==> src/rtl/uart_rx_fifo.sv <==
// UART receiver (16x oversampled, majority-voted bits) feeding a first-word fall-through FIFO.
// Frame format, line rate and buffer depth are parameters; framing, parity and overflow errors pulse for one cycle.
module uart_rx_fifo #(
    parameter int  CLK_HZ     = 100000000,
    parameter int  BAUD       = 115200,
    parameter int  DATA_BITS  = 8,
    parameter int  PARITY     = 0,
    parameter int  STOP_BITS  = 1,
    parameter int  FIFO_DEPTH = 16,
    localparam int AW         = $clog2(FIFO_DEPTH)
) (
    input  logic                 clk_in,
    input  logic                 rst,
    input  logic                 rx,
    input  logic                 rd_en,
    output logic [DATA_BITS-1:0] rd_data,
    output logic                 empty,
    output logic                 full,
    output logic [AW:0]          count,
    output logic                 frame_err,
    output logic                 parity_err,
    output logic                 overflow
);

    localparam int          DIV       = CLK_HZ / (BAUD * 16);
    localparam int          TW        = (DIV > 1) ? $clog2(DIV) : 1;
    localparam logic [TW-1:0] TICK_LAST = TW'(DIV - 1);
    localparam logic [3:0]  DATA_LAST = 4'(DATA_BITS - 1);
    localparam logic [3:0]  STOP_LAST = 4'(STOP_BITS - 1);

    typedef enum logic [2:0] {
        S_IDLE, S_START, S_DATA, S_PARITY, S_STOP, S_DONE, S_BREAK
    } state_t;

    state_t                 state_q, state_d;
    logic                   sync1_q, sync2_q, rxprev_q;
    logic [TW-1:0]          tick_cnt_q;
    logic [3:0]             samp_q, samp_d;
    logic [3:0]             bit_q, bit_d;
    logic                   s7_q, s7_d, s8_q, s8_d;
    logic [DATA_BITS-1:0]   shreg_q, shreg_d;
    logic                   par_bad_q, par_bad_d;
    logic                   stop_bad_q, stop_bad_d;
    logic                   frame_err_q, frame_err_d;
    logic                   parity_err_q, parity_err_d;
    logic                   overflow_q, overflow_d;
    logic                   restart, push, pop;
    logic                   tick, mid, last, maj, rx_s;

    logic [DATA_BITS-1:0]   mem_q [FIFO_DEPTH];
    logic [AW-1:0]          wr_ptr_q, rd_ptr_q;
    logic [AW:0]            count_q;

    assign rx_s = sync2_q;
    assign tick = (tick_cnt_q == TICK_LAST);
    assign mid  = tick && (samp_q == 4'd9);
    assign last = tick && (samp_q == 4'd15);
    // Vote uses the two stored samples plus the live one taken on the mid tick.
    assign maj  = (s7_q & s8_q) | (s7_q & rx_s) | (s8_q & rx_s);

    always_ff @(posedge clk_in) begin
        if (rst || restart || tick) begin
            tick_cnt_q <= '0;
        end else begin
            tick_cnt_q <= tick_cnt_q + TW'(1);
        end
    end

    always_comb begin
        state_d      = state_q;
        samp_d       = samp_q;
        bit_d        = bit_q;
        shreg_d      = shreg_q;
        s7_d         = s7_q;
        s8_d         = s8_q;
        par_bad_d    = par_bad_q;
        stop_bad_d   = stop_bad_q;
        frame_err_d  = 1'b0;
        parity_err_d = 1'b0;
        overflow_d   = 1'b0;
        restart      = 1'b0;
        push         = 1'b0;

        if (tick) begin
            samp_d = samp_q + 4'd1;
            if (samp_q == 4'd7) s7_d = rx_s;
            if (samp_q == 4'd8) s8_d = rx_s;
        end

        unique case (state_q)
            S_IDLE: begin
                if (rxprev_q && !rx_s) begin
                    state_d    = S_START;
                    samp_d     = 4'd0;
                    bit_d      = 4'd0;
                    par_bad_d  = 1'b0;
                    stop_bad_d = 1'b0;
                    restart    = 1'b1;
                end
            end
            S_START: begin
                if (mid && maj) begin
                    state_d = S_IDLE;
                end else if (last) begin
                    state_d = S_DATA;
                end
            end
            S_DATA: begin
                if (mid) shreg_d = {maj, shreg_q[DATA_BITS-1:1]};
                if (last) begin
                    if (bit_q == DATA_LAST) begin
                        bit_d   = 4'd0;
                        state_d = (PARITY != 0) ? S_PARITY : S_STOP;
                    end else begin
                        bit_d = bit_q + 4'd1;
                    end
                end
            end
            S_PARITY: begin
                if (mid) par_bad_d = (((^shreg_q) ^ maj) != (PARITY == 1));
                if (last) begin
                    bit_d   = 4'd0;
                    state_d = S_STOP;
                end
            end
            S_STOP: begin
                // Leave on the last stop bit's mid sample so the next start edge is never missed.
                if (mid) begin
                    if (!maj) stop_bad_d = 1'b1;
                    if (bit_q == STOP_LAST) state_d = S_DONE;
                end else if (last) begin
                    bit_d = bit_q + 4'd1;
                end
            end
            S_DONE: begin
                state_d = S_IDLE;
                if (stop_bad_q) begin
                    frame_err_d = 1'b1;
                    state_d     = S_BREAK;
                end else if (par_bad_q) begin
                    parity_err_d = 1'b1;
                end else if (!full || rd_en) begin
                    push = 1'b1;
                end else begin
                    overflow_d = 1'b1;
                end
            end
            S_BREAK: begin
                if (rx_s) state_d = S_IDLE;
            end
            default: state_d = S_IDLE;
        endcase
    end

    always_ff @(posedge clk_in) begin
        if (rst) begin
            sync1_q      <= 1'b1;
            sync2_q      <= 1'b1;
            rxprev_q     <= 1'b1;
            state_q      <= S_IDLE;
            samp_q       <= 4'd0;
            bit_q        <= 4'd0;
            s7_q         <= 1'b1;
            s8_q         <= 1'b1;
            par_bad_q    <= 1'b0;
            stop_bad_q   <= 1'b0;
            frame_err_q  <= 1'b0;
            parity_err_q <= 1'b0;
            overflow_q   <= 1'b0;
        end else begin
            sync1_q      <= rx;
            sync2_q      <= sync1_q;
            rxprev_q     <= sync2_q;
            state_q      <= state_d;
            samp_q       <= samp_d;
            bit_q        <= bit_d;
            s7_q         <= s7_d;
            s8_q         <= s8_d;
            par_bad_q    <= par_bad_d;
            stop_bad_q   <= stop_bad_d;
            frame_err_q  <= frame_err_d;
            parity_err_q <= parity_err_d;
            overflow_q   <= overflow_d;
        end
    end

    always_ff @(posedge clk_in) begin
        shreg_q <= shreg_d;
    end

    // A push into a full FIFO is only possible alongside a pop, so the write slot is already freed.
    assign pop = rd_en && !empty;

    always_ff @(posedge clk_in) begin
        if (push) mem_q[wr_ptr_q] <= shreg_q;
    end

    always_ff @(posedge clk_in) begin
        if (rst) begin
            wr_ptr_q <= '0;
            rd_ptr_q <= '0;
            count_q  <= '0;
        end else begin
            if (push) wr_ptr_q <= wr_ptr_q + AW'(1);
            if (pop)  rd_ptr_q <= rd_ptr_q + AW'(1);
            if (push && !pop) begin
                count_q <= count_q + (AW+1)'(1);
            end else if (pop && !push) begin
                count_q <= count_q - (AW+1)'(1);
            end
        end
    end

    assign empty      = (count_q == '0);
    assign full       = (count_q == (AW+1)'(FIFO_DEPTH));
    assign count      = count_q;
    assign rd_data    = empty ? '0 : mem_q[rd_ptr_q];
    assign frame_err  = frame_err_q;
    assign parity_err = parity_err_q;
    assign overflow   = overflow_q;

endmodule
==> config.mk <==
export PLATFORM = ihp-sg13g2
export DESIGN_NAME = uart_rx_fifo
export DESIGN_NICKNAME = d
export VERILOG_FILES = /design/src/rtl/uart_rx_fifo.sv
export SDC_FILE = /design/constraint.sdc
export NUM_CORES = 1
export LEC_CHECK = 0
export ABC_AREA = 1
export BUFFER_PORTS_ARGS = -buffer_cell sg13g2_buf_2
export CAP_MARGIN = 5
export CORE_UTILIZATION = 50
export CTS_BUF_LIST = sg13g2_buf_16
export DETAILED_ROUTE_END_ITERATION = 10
export PLACE_DENSITY_LB_ADDON = 0.3
export SLEW_MARGIN = 20
export SYNTH_ARGS = -nofsm -noshare
export SYNTH_HDL_FRONTEND = slang
export SYNTH_SLANG_ARGS = --single-unit
==> constraint.sdc <==
create_clock -name clk_in -period 1.53 [get_ports clk_in]
set_input_delay 0.0765 -clock clk_in [delete_from_list [all_inputs] [get_ports clk_in]]
set_output_delay 0.0765 -clock clk_in [all_outputs]
set_load 0.02 [all_outputs]
# Word level (Yosys, flattened, before mapping)

Memories as Yosys holds them, arrays and structs flattened. A register that Yosys moved wholly into a read port is not among the register bits.
Cells that the tools add are included.

Add/subtract/negate cells: 7
Equality and inequality tests: 25
Multiplexer cells: 43
Bitwise operators: 7
Reduce and logical (&&, ||, !) cells: 33

Operators by type and width:

| operator                                                               | count |
|---|---|
| 4-bit 2-to-1 mux                                                       | 11 |
| 3-bit 2-to-1 mux                                                       | 10 |
| 2-bit inequality test (second input constant)                          | 11 |
| 3-bit one-hot mux with 7 select lines                                  | 1 |
| 4-bit by 1-bit adder with 4-bit output (second input constant)         | 4 |
| 4-bit one-hot mux with 4 select lines                                  | 1 |
| 1-bit 2-to-1 mux                                                       | 15 |
| 4-bit equality test (second input constant)                            | 3 |
| 5-bit 2-to-1 mux                                                       | 2 |
| 3-bit equality test (second input constant)                            | 3 |
| 4-bit by 3-bit equality test with 1-bit output (second input constant) | 2 |
| 8-bit 2-to-1 mux                                                       | 1 |
| 8-bit AND reduction                                                    | 1 |
| 8-bit XOR reduction                                                    | 1 |
| 1-bit logical AND                                                      | 7 |
| 6-bit by 1-bit adder with 6-bit output (second input constant)         | 1 |
| 3-bit by 2-bit equality test with 1-bit output (second input constant) | 2 |
| 6-bit equality test (second input constant)                            | 1 |
| 2-bit AND reduction                                                    | 3 |
| 6-bit AND reduction                                                    | 1 |
| 2-bit nonzero test                                                     | 3 |
| 5-bit by 1-bit adder with 5-bit output (second input constant)         | 1 |
| 5-bit equality test (second input constant)                            | 1 |
| 1-bit logical NOT                                                      | 5 |
| other kinds (18)                                                       | 24 |

Register bits after elaboration: 48
RAM bits: 128
Bits of input ports: 4
Word-level logic and storage cells: 134
Memories kept: 1

Memory list:

| memory | depth | bits a word | read ports | clocked after Yosys merged registers in | wr ports | line | source |
|---|---|---|---|---|---|---|---|
| mem_q  | 16    | 8           | 1          | 1                                       | 1        | 50   | `logic [DATA_BITS-1:0] mem_q [FIFO_DEPTH];` |

# Depth between registers and ports, before layout

Gate-level depths: netlist of run 1.

Depth in word-level cells: 11
Depth in mapped cells: 15

# Worst setup path before layout of run 1

No wires, ideal clock.

Path kind: reg2reg
Start: reg state_q[0]
End: reg count_q[3] (netlist: count[3])
Setup time: 0.118 ns
Arrival time: 1.158 ns
Required time: 1.412 ns
Setup slack: 0.255 ns
Cell stages (with the launch flop): 16
Clock period less this slack: 1.275 ns
Path through: dfrbpq_1 > inv_4 > nor2_2 > nand2_2 > nor2b_2 > nand2_2 > buf_8 > nor2_2 > nor2_2 > a21oi_2 > nand2_1 > nand2_1 > nand2_2 > nand2_1 > nand2b_2 > nor2b_2

Longest elaborated chain between the ends: 5
Elaborated cells between the ends (all ways): 7

RTL lines:

| what                         | line | source |
|---|---|---|
| from (decl)                  | 35   | `state_t state_q, state_d;` |
| from (signal assigned)       | 174  | `state_q <= state_d;` |
| 3-bit equality test (*)      | 90   | `unique case (state_q)` |
| 1-bit 2-to-1 mux (*)         | 90   |  |
| 1-bit logical NOT            | 208  | `end else if (pop && !push) begin` |
| 1-bit logical AND            | 208  |  |
| 2-bit nonzero test (no line) | -    |  |
| to (signal assigned)         | 207  | `count_q <= count_q + (AW+1)'(1);` |
| to (signal assigned)         | 209  | `count_q <= count_q - (AW+1)'(1);` |
| to (decl)                    | 52   | `logic [AW:0] count_q;` |

Every way passes the cells marked *; elsewhere a longest branch is shown, timed or not.
A chain may end at the register's enable or synchronous reset.

==> results of run 1 <==
[report_power, final]
group          internal (mW)  switching, mW  total, mW
Clock                   4.66           1.78       6.44
Sequential              6.56         0.0964       6.66
Combinational          0.652           1.02       1.67
Total                   11.9           2.89       14.8
[worst paths after layout]
path	from	end	slack, ns
hold / removal	rd_en	overflow	0.09
hold reg to reg	sync1_q	rx_s	0.26
setup / recovery	flop	rd_data[0]	0.01
setup reg to reg	state_q[0]	mem_q[4][3]	0.12
[critical path: cells and delay by family, from the launching register on]
kind / cells / cell delay, ns
buffers and inverters: 4 / 0.37
flip-flops: 1 / 0.23
AO/OA/AOI/OAI: 4 / 0.40
AND/OR/NAND/NOR: 1 / 0.15
[per-layer routing]
layer   part of all wire (%)  global-route usage (%)
Metal2                    55                    21.5
Metal4                   2.1                       0
Metal3                    43                    13.6
Metal5                     0                       0
[flip-flops by register name, indices dropped and copies added (netlist names), named ones only]
register,flops
tick_cnt_q,6
par_bad_q,1
overflow,1
shreg_q,8
rxprev_q,1
parity_err,1
s8_q,1
wr_ptr_q,4
frame_err,1
bit_q,4
mem_q,128
state_q,3
rx_s,1
samp_q,4
rd_ptr_q,4
stop_bad_q,1
count,5
sync1_q,1
s7_q,1
[cell usage in the layout, fill, tap and decap left out, types with 8 or more instances in the layout]
| cell type | netlist | routed |
|---|---|---|
| inv_1 | 101 | 111 |
| nor2_1 | 29 | 29 |
| nand2_1 | 176 | 176 |
| buf_8 | 2 | 15 |
| nand3_1 | 39 | 39 |
| a21o_1 | 22 | 22 |
| dfrbpq_1 | 180 | 176 |
| tiehi | 1 | 180 |
| buf_2 | 0 | 50 |
| xnor2_1 | 8 | 8 |
| nor2_2 | 8 | 8 |
| buf_16 | 0 | 49 |
| nand2_2 | 28 | 28 |
| a21oi_1 | 91 | 85 |
| nor3_1 | 14 | 14 |
| buf_4 | 17 | 8 |
| o21ai_1 | 217 | 217 |
| buf_1 | 37 | 65 |
[per-stage QoR]
step	setup WS (ns)	std cells	cell area [sq um]
6_report	0.0132	1337	20500
5_1_grt	-0.109	1337	20500
4_1_cts	0.00130	1320	20200
3_5_place_dp	0.0839	1257	17800
3_3_place_gp	0.133	1257	17800
2_1_floorplan	0.255	1192	17300
[cell families after synthesis]
group | Yosys count
buffers and inverters | 163
flip-flops | 180
AND/OR/NAND/NOR | 324
XOR/XNOR | 9
AO/OA/AOI/OAI | 336
other | 1
[cell type report]
class                      count  area share, %
timing repair buffer         140           6.97
sequential                   180           43.1
clock buffer                  49           10.8
clock inverter                12          0.319
multi-input combinational    669           29.4
tie                          180           6.37
inverter                     107           3.00
[timing repair]
item,CTS,global route
cloned,0,0
endpoints found under the hold margin,3,0
endpoints found under the setup margin,8,126
hold buffers,2,0
pin swaps,3,29
setup buffers,0,17
resized for setup,18,50
==> results.json, run 1 <==
{
  "vias_per_cell": 5.47,
  "synth-compound-area-share_pct": 19.7,
  "cts_buffer_depth": 3,
  "critPathMaxFanout": 8,
  "tightest_slew_ns": 0.345,
  "min_period_ns": 1.52,
  "rsz0062_at_grt": "true",
  "timing.hold.ws_ns": 0.0859,
  "htree_levels": 5,
  "overflow": 0,
  "finalHoldViolations": 0,
  "die_w_um": 214,
  "critPathKind": "reg -> out",
  "synth.most_common_cell": "o21ai_1",
  "wl_per_cell_um": 21.6,
  "period_share_pct": 99.1,
  "cts_sinks": 180,
  "clock_skew_ns": 0.0168,
  "grt_pass1_wl_mm": 46.0,
  "synth.top_cell.area_share_pct": 55.2,
  "synthTopCellsByArea": "dfrbpq_1 55%, o21ai_1 12%, nand2_1 8.0%",
  "wl_metal3_mm": 12.4,
  "row_count": 46,
  "fillCellCount": 1491,
  "startpoint_type": "flop",
  "grt_max_degree": 17,
  "yosys.area_share.simple_pct": 16.9,
  "syn_area_sq_um": 16000,
  "fin_util_pct": 66.2,
  "final_layout_size_suffix_gt1_share_pct": 14.1,
  "synth_warnings": 1,
  "insertion_delay_ns": 0.30,
  "maxCapViolations": 0,
  "syn_to_final_growth_pct": 28.2,
  "port_buffers": 21,
  "wl_metal4_um": 613,
  "ir_drop_uv": 13300,
  "holdPathStages": 4,
  "drtPass1Iterations": 4,
  "place_congestion": 0.474,
  "cts_root_buffer": "buf_16",
  "max_freq_ghz": 0.659,
  "die_h_um": 214,
  "drc_errors": 0,
  "synth_comb_area_leader": "compound AO/OA/AOI/OAI gates",
  "leakage_nw": 794,
  "path_cells": "inv_4 > buf_8 > buf_8 > o21ai_1 > a21oi_1 > o21ai_1 > nand3_1 > a21oi_2 > buf_2",
  "synthesis.instances": 1013,
  "numCtsBuffers": 49,
  "drv_slew": 0,
  "avgSynthCellArea_sq_um": 15.8,
  "tap_cells": 0,
  "first_global_vias": 7308,
  "fin_tns_setup_ns": 0,
  "antenna_found_initial": 0,
  "synthMuxAreaShare_pct": 0,
  "die-area_sq_um": 45700,
  "multiInputGateArea_sq_um": 6030,
  "synth_xor_area_share_pct": 0.817,
  "clk_pin_slew_ns": 0.02,
  "min_path_type": "in -> reg",
  "cp.required_ns": 1.45,
  "ys_ff_latch": 180,
  "total_power_mw": 14.8,
  "drtIter0Drc": 373,
  "synth_area_leader_cell": "dfrbpq_1",
  "slowest_delay_ns": 0.23,
  "num_antenna_cells": 0,
  "track_usage_pct": 8.59,
  "slew_headroom_pct": 86.2,
  "setup_viol": 0,
  "crit_slowest_cell": "dfrbpq_2",
  "hpwl_mm": 20.9,
  "ys_seq_area_share_pct": 55.2,
  "core_sq_um": 31000,
  "postRouteAntennaNets": 0,
  "start_util_pct": 51.6,
  "cp-end-kind": "primary output",
  "rr_worst_depth": 11,
  "status": "finished, violations left",
  "wirelength_metal2_mm": 15.8,
  "drv_fanout": 1,
  "powerDensity_nw_per_um2": 720,
  "cp_data_arrival_time_ns": 1.44,
  "io_pins": 22,
  "ff_latch_area_sq_um": 8830,
  "ys_top_cells_by_count": "217 x o21ai_1, 180 x dfrbpq_1, 176 x nand2_1",
  "synth-main-ff-cell": "dfrbpq_1",
  "violations": "max-fanout violations",
  "cts_tree": "done",
  "ys_types": 32,
  "wirelength_mm": 28.8,
  "num_vias": 7317,
  "finalNetCount": 1331
}
(Power assumes the default switching activity.)
==> run 2, diff against run 1 <==
- ABC_AREA: 1 -> default
- CORE_UTILIZATION: 50 -> 51
==> run 2 against run 1 <==
Against the previous run:
- the flow still finishes with violations (max-fanout violations)
- global-route usage decreased by 0.61 points
- clock power barely moved
- wire length is 10% lower
- hold slack worse by 0.030 ns
- first-iteration DRC count is 27% lower
- setup slack improved by 0.082 ns
- synthesized area down 1.8%
==> results.json, run 2 <==
{
  "status": "finished, violations left",
  "violations": "max-fanout violations",
  "synth.top_cell.area_share_pct": 56.2,
  "io_pins": 22,
  "row_count": 46,
  "core_sq_um": 30400,
  "cp_data_arrival_time_ns": 1.60,
  "drtIter0Drc": 274,
  "avgSynthCellArea_sq_um": 23.9,
  "wl_metal3_mm": 10.9,
  "slew_headroom_pct": 85.3,
  "leakage_nw": 817,
  "cts_sinks": 180,
  "crit_top_cell": "nor3_2",
  "fillCellCount": 1354,
  "final_common_cell": "tiehi",
  "synth-main-ff-cell": "dfrbpq_1",
  "wl_per_cell_um": 27.7,
  "regMostFlops": "mem_q",
  "synth.most_common_cell": "dfrbpq_1",
  "critPathKind": "reg -> reg",
  "slowest_delay_ns": 0.18,
  "ys_types": 33,
  "mostFrequentLayoutCells": "180 x tiehi, 177 x dfrbpq_1, 142 x mux2_1",
  "track_usage_pct": 7.97,
  "place_congestion": 0.494,
  "drv_fanout": 1,
  "die_w_um": 210,
  "numCtsBuffers": 49,
  "grt_max_degree": 17,
  "final_layout_size_suffix_gt1_share_pct": 12.9,
  "cts_tree": "done",
  "path_buf_inv": 3,
  "min_period_ns": 1.43,
  "die_h_um": 210,
  "largest_reg_flops": 128,
  "total_power_mw": 14.1,
  "vias_per_cell": 5.73,
  "fin_util_pct": 65.2,
  "start_util_pct": 51.7,
  "postRouteAntennaNets": 0,
  "tap_cells": 0,
  "clk_pin_slew_ns": 0.02,
  "wirelength_mm": 25.9,
  "powerDensity_nw_per_um2": 710,
  "die-area_sq_um": 44300,
  "synthTopCellsByArea": "dfrbpq_1 56%, mux2_1 16%, mux4_1 9.0%",
  "port_buffers": 21,
  "ys_ff_latch": 180,
  "ir_drop_uv": 8050,
  "cp-end-kind": "flop",
  "crit_family": "simple AND/OR/NAND/NOR gates",
  "drtPass1Iterations": 4,
  "syn_area_sq_um": 15700,
  "drv_slew": 0,
  "first_global_vias": 5880,
  "ys_top_cells_by_count": "180 x dfrbpq_1, 142 x mux2_1, 38 x buf_1, 38 x nor2_1, 37 x mux4_1",
  "num_vias": 5362,
  "cts_root_buffer": "buf_16",
  "setup_viol": 0,
  "startpoint_type": "flop",
  "insertion_delay_ns": 0.29,
  "clock_skew_ns": 0.00439,
  "max_freq_ghz": 0.697,
  "synth_area_leader_cell": "dfrbpq_1",
  "crit_slowest_cell": "mux2_1",
  "num_antenna_cells": 0,
  "critPathMaxFanout": 6,
  "routed.top_layer": "Metal4",
  "rsz0062_at_grt": "true",
  "ys_seq_area_share_pct": 56.2,
  "final_area_sq_um": 19800,
  "tightest_slew_ns": 0.368,
  "wirelength_metal2_mm": 14.7,
  "cts_buffer_depth": 3,
  "min_path_type": "in -> reg",
  "top_regs": "mem_q (128), shreg_q (8), tick_cnt_q (6)",
  "antenna_found_initial": 0,
  "wl_metal4_um": 292,
  "maxCapViolations": 0,
  "synthesis.instances": 656,
  "cp.required_ns": 1.69,
  "timing.hold.ws_ns": 0.0556,
  "hpwl_mm": 18.9,
  "overflow": 0,
  "syn_to_final_growth_pct": 26.2,
  "dpl_cell_area_sq_um": 17200,
  "grt_pass1_wl_mm": 40.8,
  "finalNetCount": 930,
  "path_cells": "nand2b_1 > nor3_2 > and2_1 > buf_1 > nand3_1 > buf_4 > nor3_2 > buf_2 > mux2_1",
  "period_share_pct": 93.8,
  "finalHoldViolations": 0,
  "drc_errors": 0,
  "htree_levels": 5,
  "synth_warnings": 1
}
[run 2: tightest hold or removal path, cell delays in order]
cell and delay, ns:
buf_2 0.10, nor2b_1 0.05, o21ai_1 0.04, o21ai_1 0.04
[run 2: routing by layer]
| metal | vias up | GRT usage (%) |
|---|---|---|
| Metal1 | 2876 | - |
| Metal2 | 2435 | 20.6 |
| Metal3 | 51 | 12.2 |
| Metal4 | 0 | 0.0200 |
| Metal5 | - | 0 |
[run 2: final timing paths]
check             start           end  cells past startpoint  slack, ns
max          state_q[1]  mem_q[12][6]                      9        0.1
min                 rst    state_q[2]                      4       0.06
max reg2reg  state_q[1]  mem_q[12][6]                      9        0.1
min reg2reg     sync1_q          rx_s                      1       0.29
[run 2: repair_timing]
item / CTS / global route
endpoints found under the setup margin: 76 / 118
cloned: 0 / 0
pin swaps: 0 / 5
setup buffers: 1 / 10
hold buffers: 1 / 0
gates resized for setup: 14 / 19
endpoints found under the hold margin: 1 / 0
[run 2: cells by family after synthesis]
| kind of cell | after synthesis | synth area share, % |
|---|---|---|
| AO/OA/AOI/OAI | 42 | 2.81 |
| XOR/XNOR | 25 | 2.31 |
| buffers and inverters | 78 | 4.67 |
| flip-flops | 180 | 56.2 |
| multiplexers | 179 | 25.4 |
| other | 1 | 0.0462 |
| AND/OR/NAND/NOR | 151 | 8.59 |
[run 2: power by group]
part	total (mW)	switching, mW	internal, mW
registers	6.57	0.0788	6.49
logic	1.08	0.531	0.553
clock network	6.42	1.76	4.66
[run 2: cell type report]
cell class / count / area, sq um / area share, %
flip-flops and latches: 180 / 8820 / 44.5
multi-input cells: 397 / 6200 / 31.3
clock buffers: 49 / 2220 / 11.2
tie cells: 180 / 1310 / 6.59
repair buffers: 105 / 1120 / 5.67
inverters: 13 / 70.8 / 0.357
clock inverters: 12 / 65.3 / 0.330
[run 2: metrics by stage]
stage	cells	setup slack [ns]	setup TNS (ns)
floorplan	835	0.0277	0
global placement	863	-0.0415	-0.671
detailed placement	863	-0.0739	-1.45
CTS	926	-0.0990	-2.10
global route	936	-0.0162	-0.0535
finish	936	0.0952	0
==> run 3, diff against run 2 <==
- SETUP_SLACK_MARGIN: default -> 0.5
==> run 3 against run 2 <==
Against the previous run:
- the run still ends with max-fanout violations unresolved
- sequential share of layout area is 2.7 points lower
- sequential cell count stayed put
- global-route usage is 0.55 points higher
- clock power hardly changed
- count of clock-buffer cells in the layout stayed put
- fmax is 1.6% higher
- sequential power hardly changed
- design area is 6.7% higher
- hold slack better by 0.030 ns
- critical path type is now reg -> out
- highest routed layer is now Metal5
==> results.json, run 3 (synthesis results as in run 2) <==
{
  "die_w_um": 210,
  "syn_to_final_growth_pct": 34.7,
  "die_h_um": 210,
  "track_usage_pct": 8.52,
  "cp-end-kind": "primary output",
  "core_sq_um": 30400,
  "num_vias": 5821,
  "antenna_found_initial": 0,
  "crit_family": "buffers and inverters",
  "finalHoldViolations": 0,
  "dpl_cell_area_sq_um": 17200,
  "place_congestion": 0.471,
  "startpoint_type": "flop",
  "holdPathStages": 4,
  "grt_pass1_wl_mm": 43.3,
  "maxCapViolations": 0,
  "r2r-end": "mem_q[8][5]",
  "first_global_vias": 6010,
  "critPathMaxFanout": 8,
  "path_cells": "buf_8 > buf_8 > mux4_1 > a21oi_1 > a221oi_1 > buf_2",
  "setup_viol": 0,
  "slowest_delay_ns": 0.27,
  "port_buffers": 21,
  "r2r_start": "stop_bad_q",
  "cts_root_buffer": "buf_16",
  "clk_pin_slew_ns": 0.02,
  "rrSetupSlack_ns": 0.18,
  "cp.required_ns": 1.45,
  "num_antenna_cells": 0,
  "crit_slowest_cell": "dfrbpq_2",
  "drtPass1Iterations": 4,
  "rsz0062_at_grt": "true",
  "postRouteAntennaNets": 0,
  "period_share_pct": 92.3,
  "place_inst": 858,
  "fin_tns_setup_ns": 0,
  "htree_levels": 5,
  "cp_data_arrival_time_ns": 1.34,
  "row_count": 46,
  "die-area_sq_um": 44300,
  "drv_fanout": 1,
  "powerDensity_nw_per_um2": 694,
  "crit_top_cell": "buf_8",
  "path_buf_inv": 3,
  "regMostFlops": "mem_q",
  "leakage_nw": 780,
  "top_regs": "mem_q (128), shreg_q (8), tick_cnt_q (6)",
  "hold_start": "rd_en",
  "violations": "max-fanout violations",
  "final_layout_size_suffix_gt1_share_pct": 21.6,
  "overflow": 0,
  "critPathKind": "reg -> out",
  "layout.cells.non_filler": 1003,
  "mostFrequentLayoutCells": "180 x tiehi, 164 x dfrbpq_1, 142 x mux2_1",
  "min_path_type": "in -> reg",
  "insertion_delay_ns": 0.29,
  "min_period_ns": 1.41,
  "drtIter0Drc": 314,
  "ff_latch_area_sq_um": 8850,
  "fillCellCount": 1184,
  "cts_sinks": 180,
  "status": "finished, violations left",
  "clock_skew_ns": 0.00614,
  "tightest_slew_ns": 0.342,
  "finalNetCount": 995,
  "ir_drop_uv": 11800,
  "drc_errors": 0,
  "cts_buffer_depth": 3,
  "wirelength_mm": 28.6,
  "min_to": "count[4]",
  "hpwl_mm": 18.6,
  "grt_max_degree": 17,
  "tap_cells": 0,
  "wl_per_cell_um": 28.5,
  "start_util_pct": 51.7,
  "drv_slew": 0,
  "cts_tree": "done",
  "numCtsBuffers": 49,
  "max_freq_ghz": 0.708,
  "slew_headroom_pct": 86.3,
  "rr_worst_depth": 10,
  "io_pins": 22,
  "vias_per_cell": 5.80,
  "multiInputGateArea_sq_um": 6410,
  "largest_reg_flops": 128,
  "final_common_cell": "tiehi",
  "final_area_sq_um": 21100
}
==> run 3: cell count changes in the layout (fill, tap and decap cells not counted), sizes merged <==
cell / delta
inv: +2
dlygate4sd3: +1
buf: +64
==> run 3: cell type report <==
| type | count | area share [%] |
|---|---|---|
| tie cells | 180 | 6.18 |
| repair buffers | 170 | 10.4 |
| inverters | 13 | 0.352 |
| clock inverters | 14 | 0.360 |
| clock buffers | 49 | 10.5 |
| flip-flops and latches | 180 | 41.8 |
| multi-input cells | 397 | 30.3 |
==> run 3: report_power, final <==
group	internal [mW]	switching (mW)
logic	0.952	0.679
registers	6.50	0.0772
clock network	4.66	1.79
==> run 3: worst register-to-register path, stage delays in order (launching register included) <==
cell	delay, ns
dfrbpq_1	0.17
nand2b_1	0.11
nor3_2	0.10
buf_1	0.09
buf_2	0.08
nand2_2	0.09
nor3_2	0.15
buf_2	0.13
nand2_2	0.06
buf_8	0.11
mux2_1	0.15
==> run 3: routing by layer <==
metal / wire length [um] / share of wire, % / global-route usage [%]
Metal2: 16500 / 58 / 22.7
Metal3: 11200 / 39 / 12.3
Metal4: 852 / 3.0 / 0.320
Metal5: 98 / 0.34 / 0
==> run 3: worst max-delay path by stage <==
stage,end,slack (ns),cells past startpoint
final,rd_data[2],0.12,6
after global routing,rd_data[5],0.006,5
after CTS,rd_data[5],0.07,5
after detailed placement,mem_q[15][5],-0.04,7
after global placement,mem_q[15][4],0.004,7
after floorplan,mem_q[7][1],0.12,10
==> run 3: per-stage QoR <==
stage | power (mW) | setup WS [ns] | hold WS (ns) | util (%)
floorplan | 7.51 | 0.118 | 0.182 | -
global placement | 7.68 | 0.00415 | 0.246 | 56.5
detailed placement | 7.71 | -0.0420 | 0.247 | 56.5
CTS | 14.5 | 0.0720 | 0.0556 | 67.9
global route | 15.0 | 0.00576 | 0.0822 | 69.6
finish | 14.7 | 0.118 | 0.0860 | 69.6
==> run 3: timing repair <==
action                                  in CTS  in global routing
pin swaps                                   35                 29
resized for setup                          113                 53
endpoints found under the setup margin     182                184
hold buffers                                 2                  0
hold endpoints to repair                     2                  0
cloned                                       0                  0
setup buffers                               57                 23
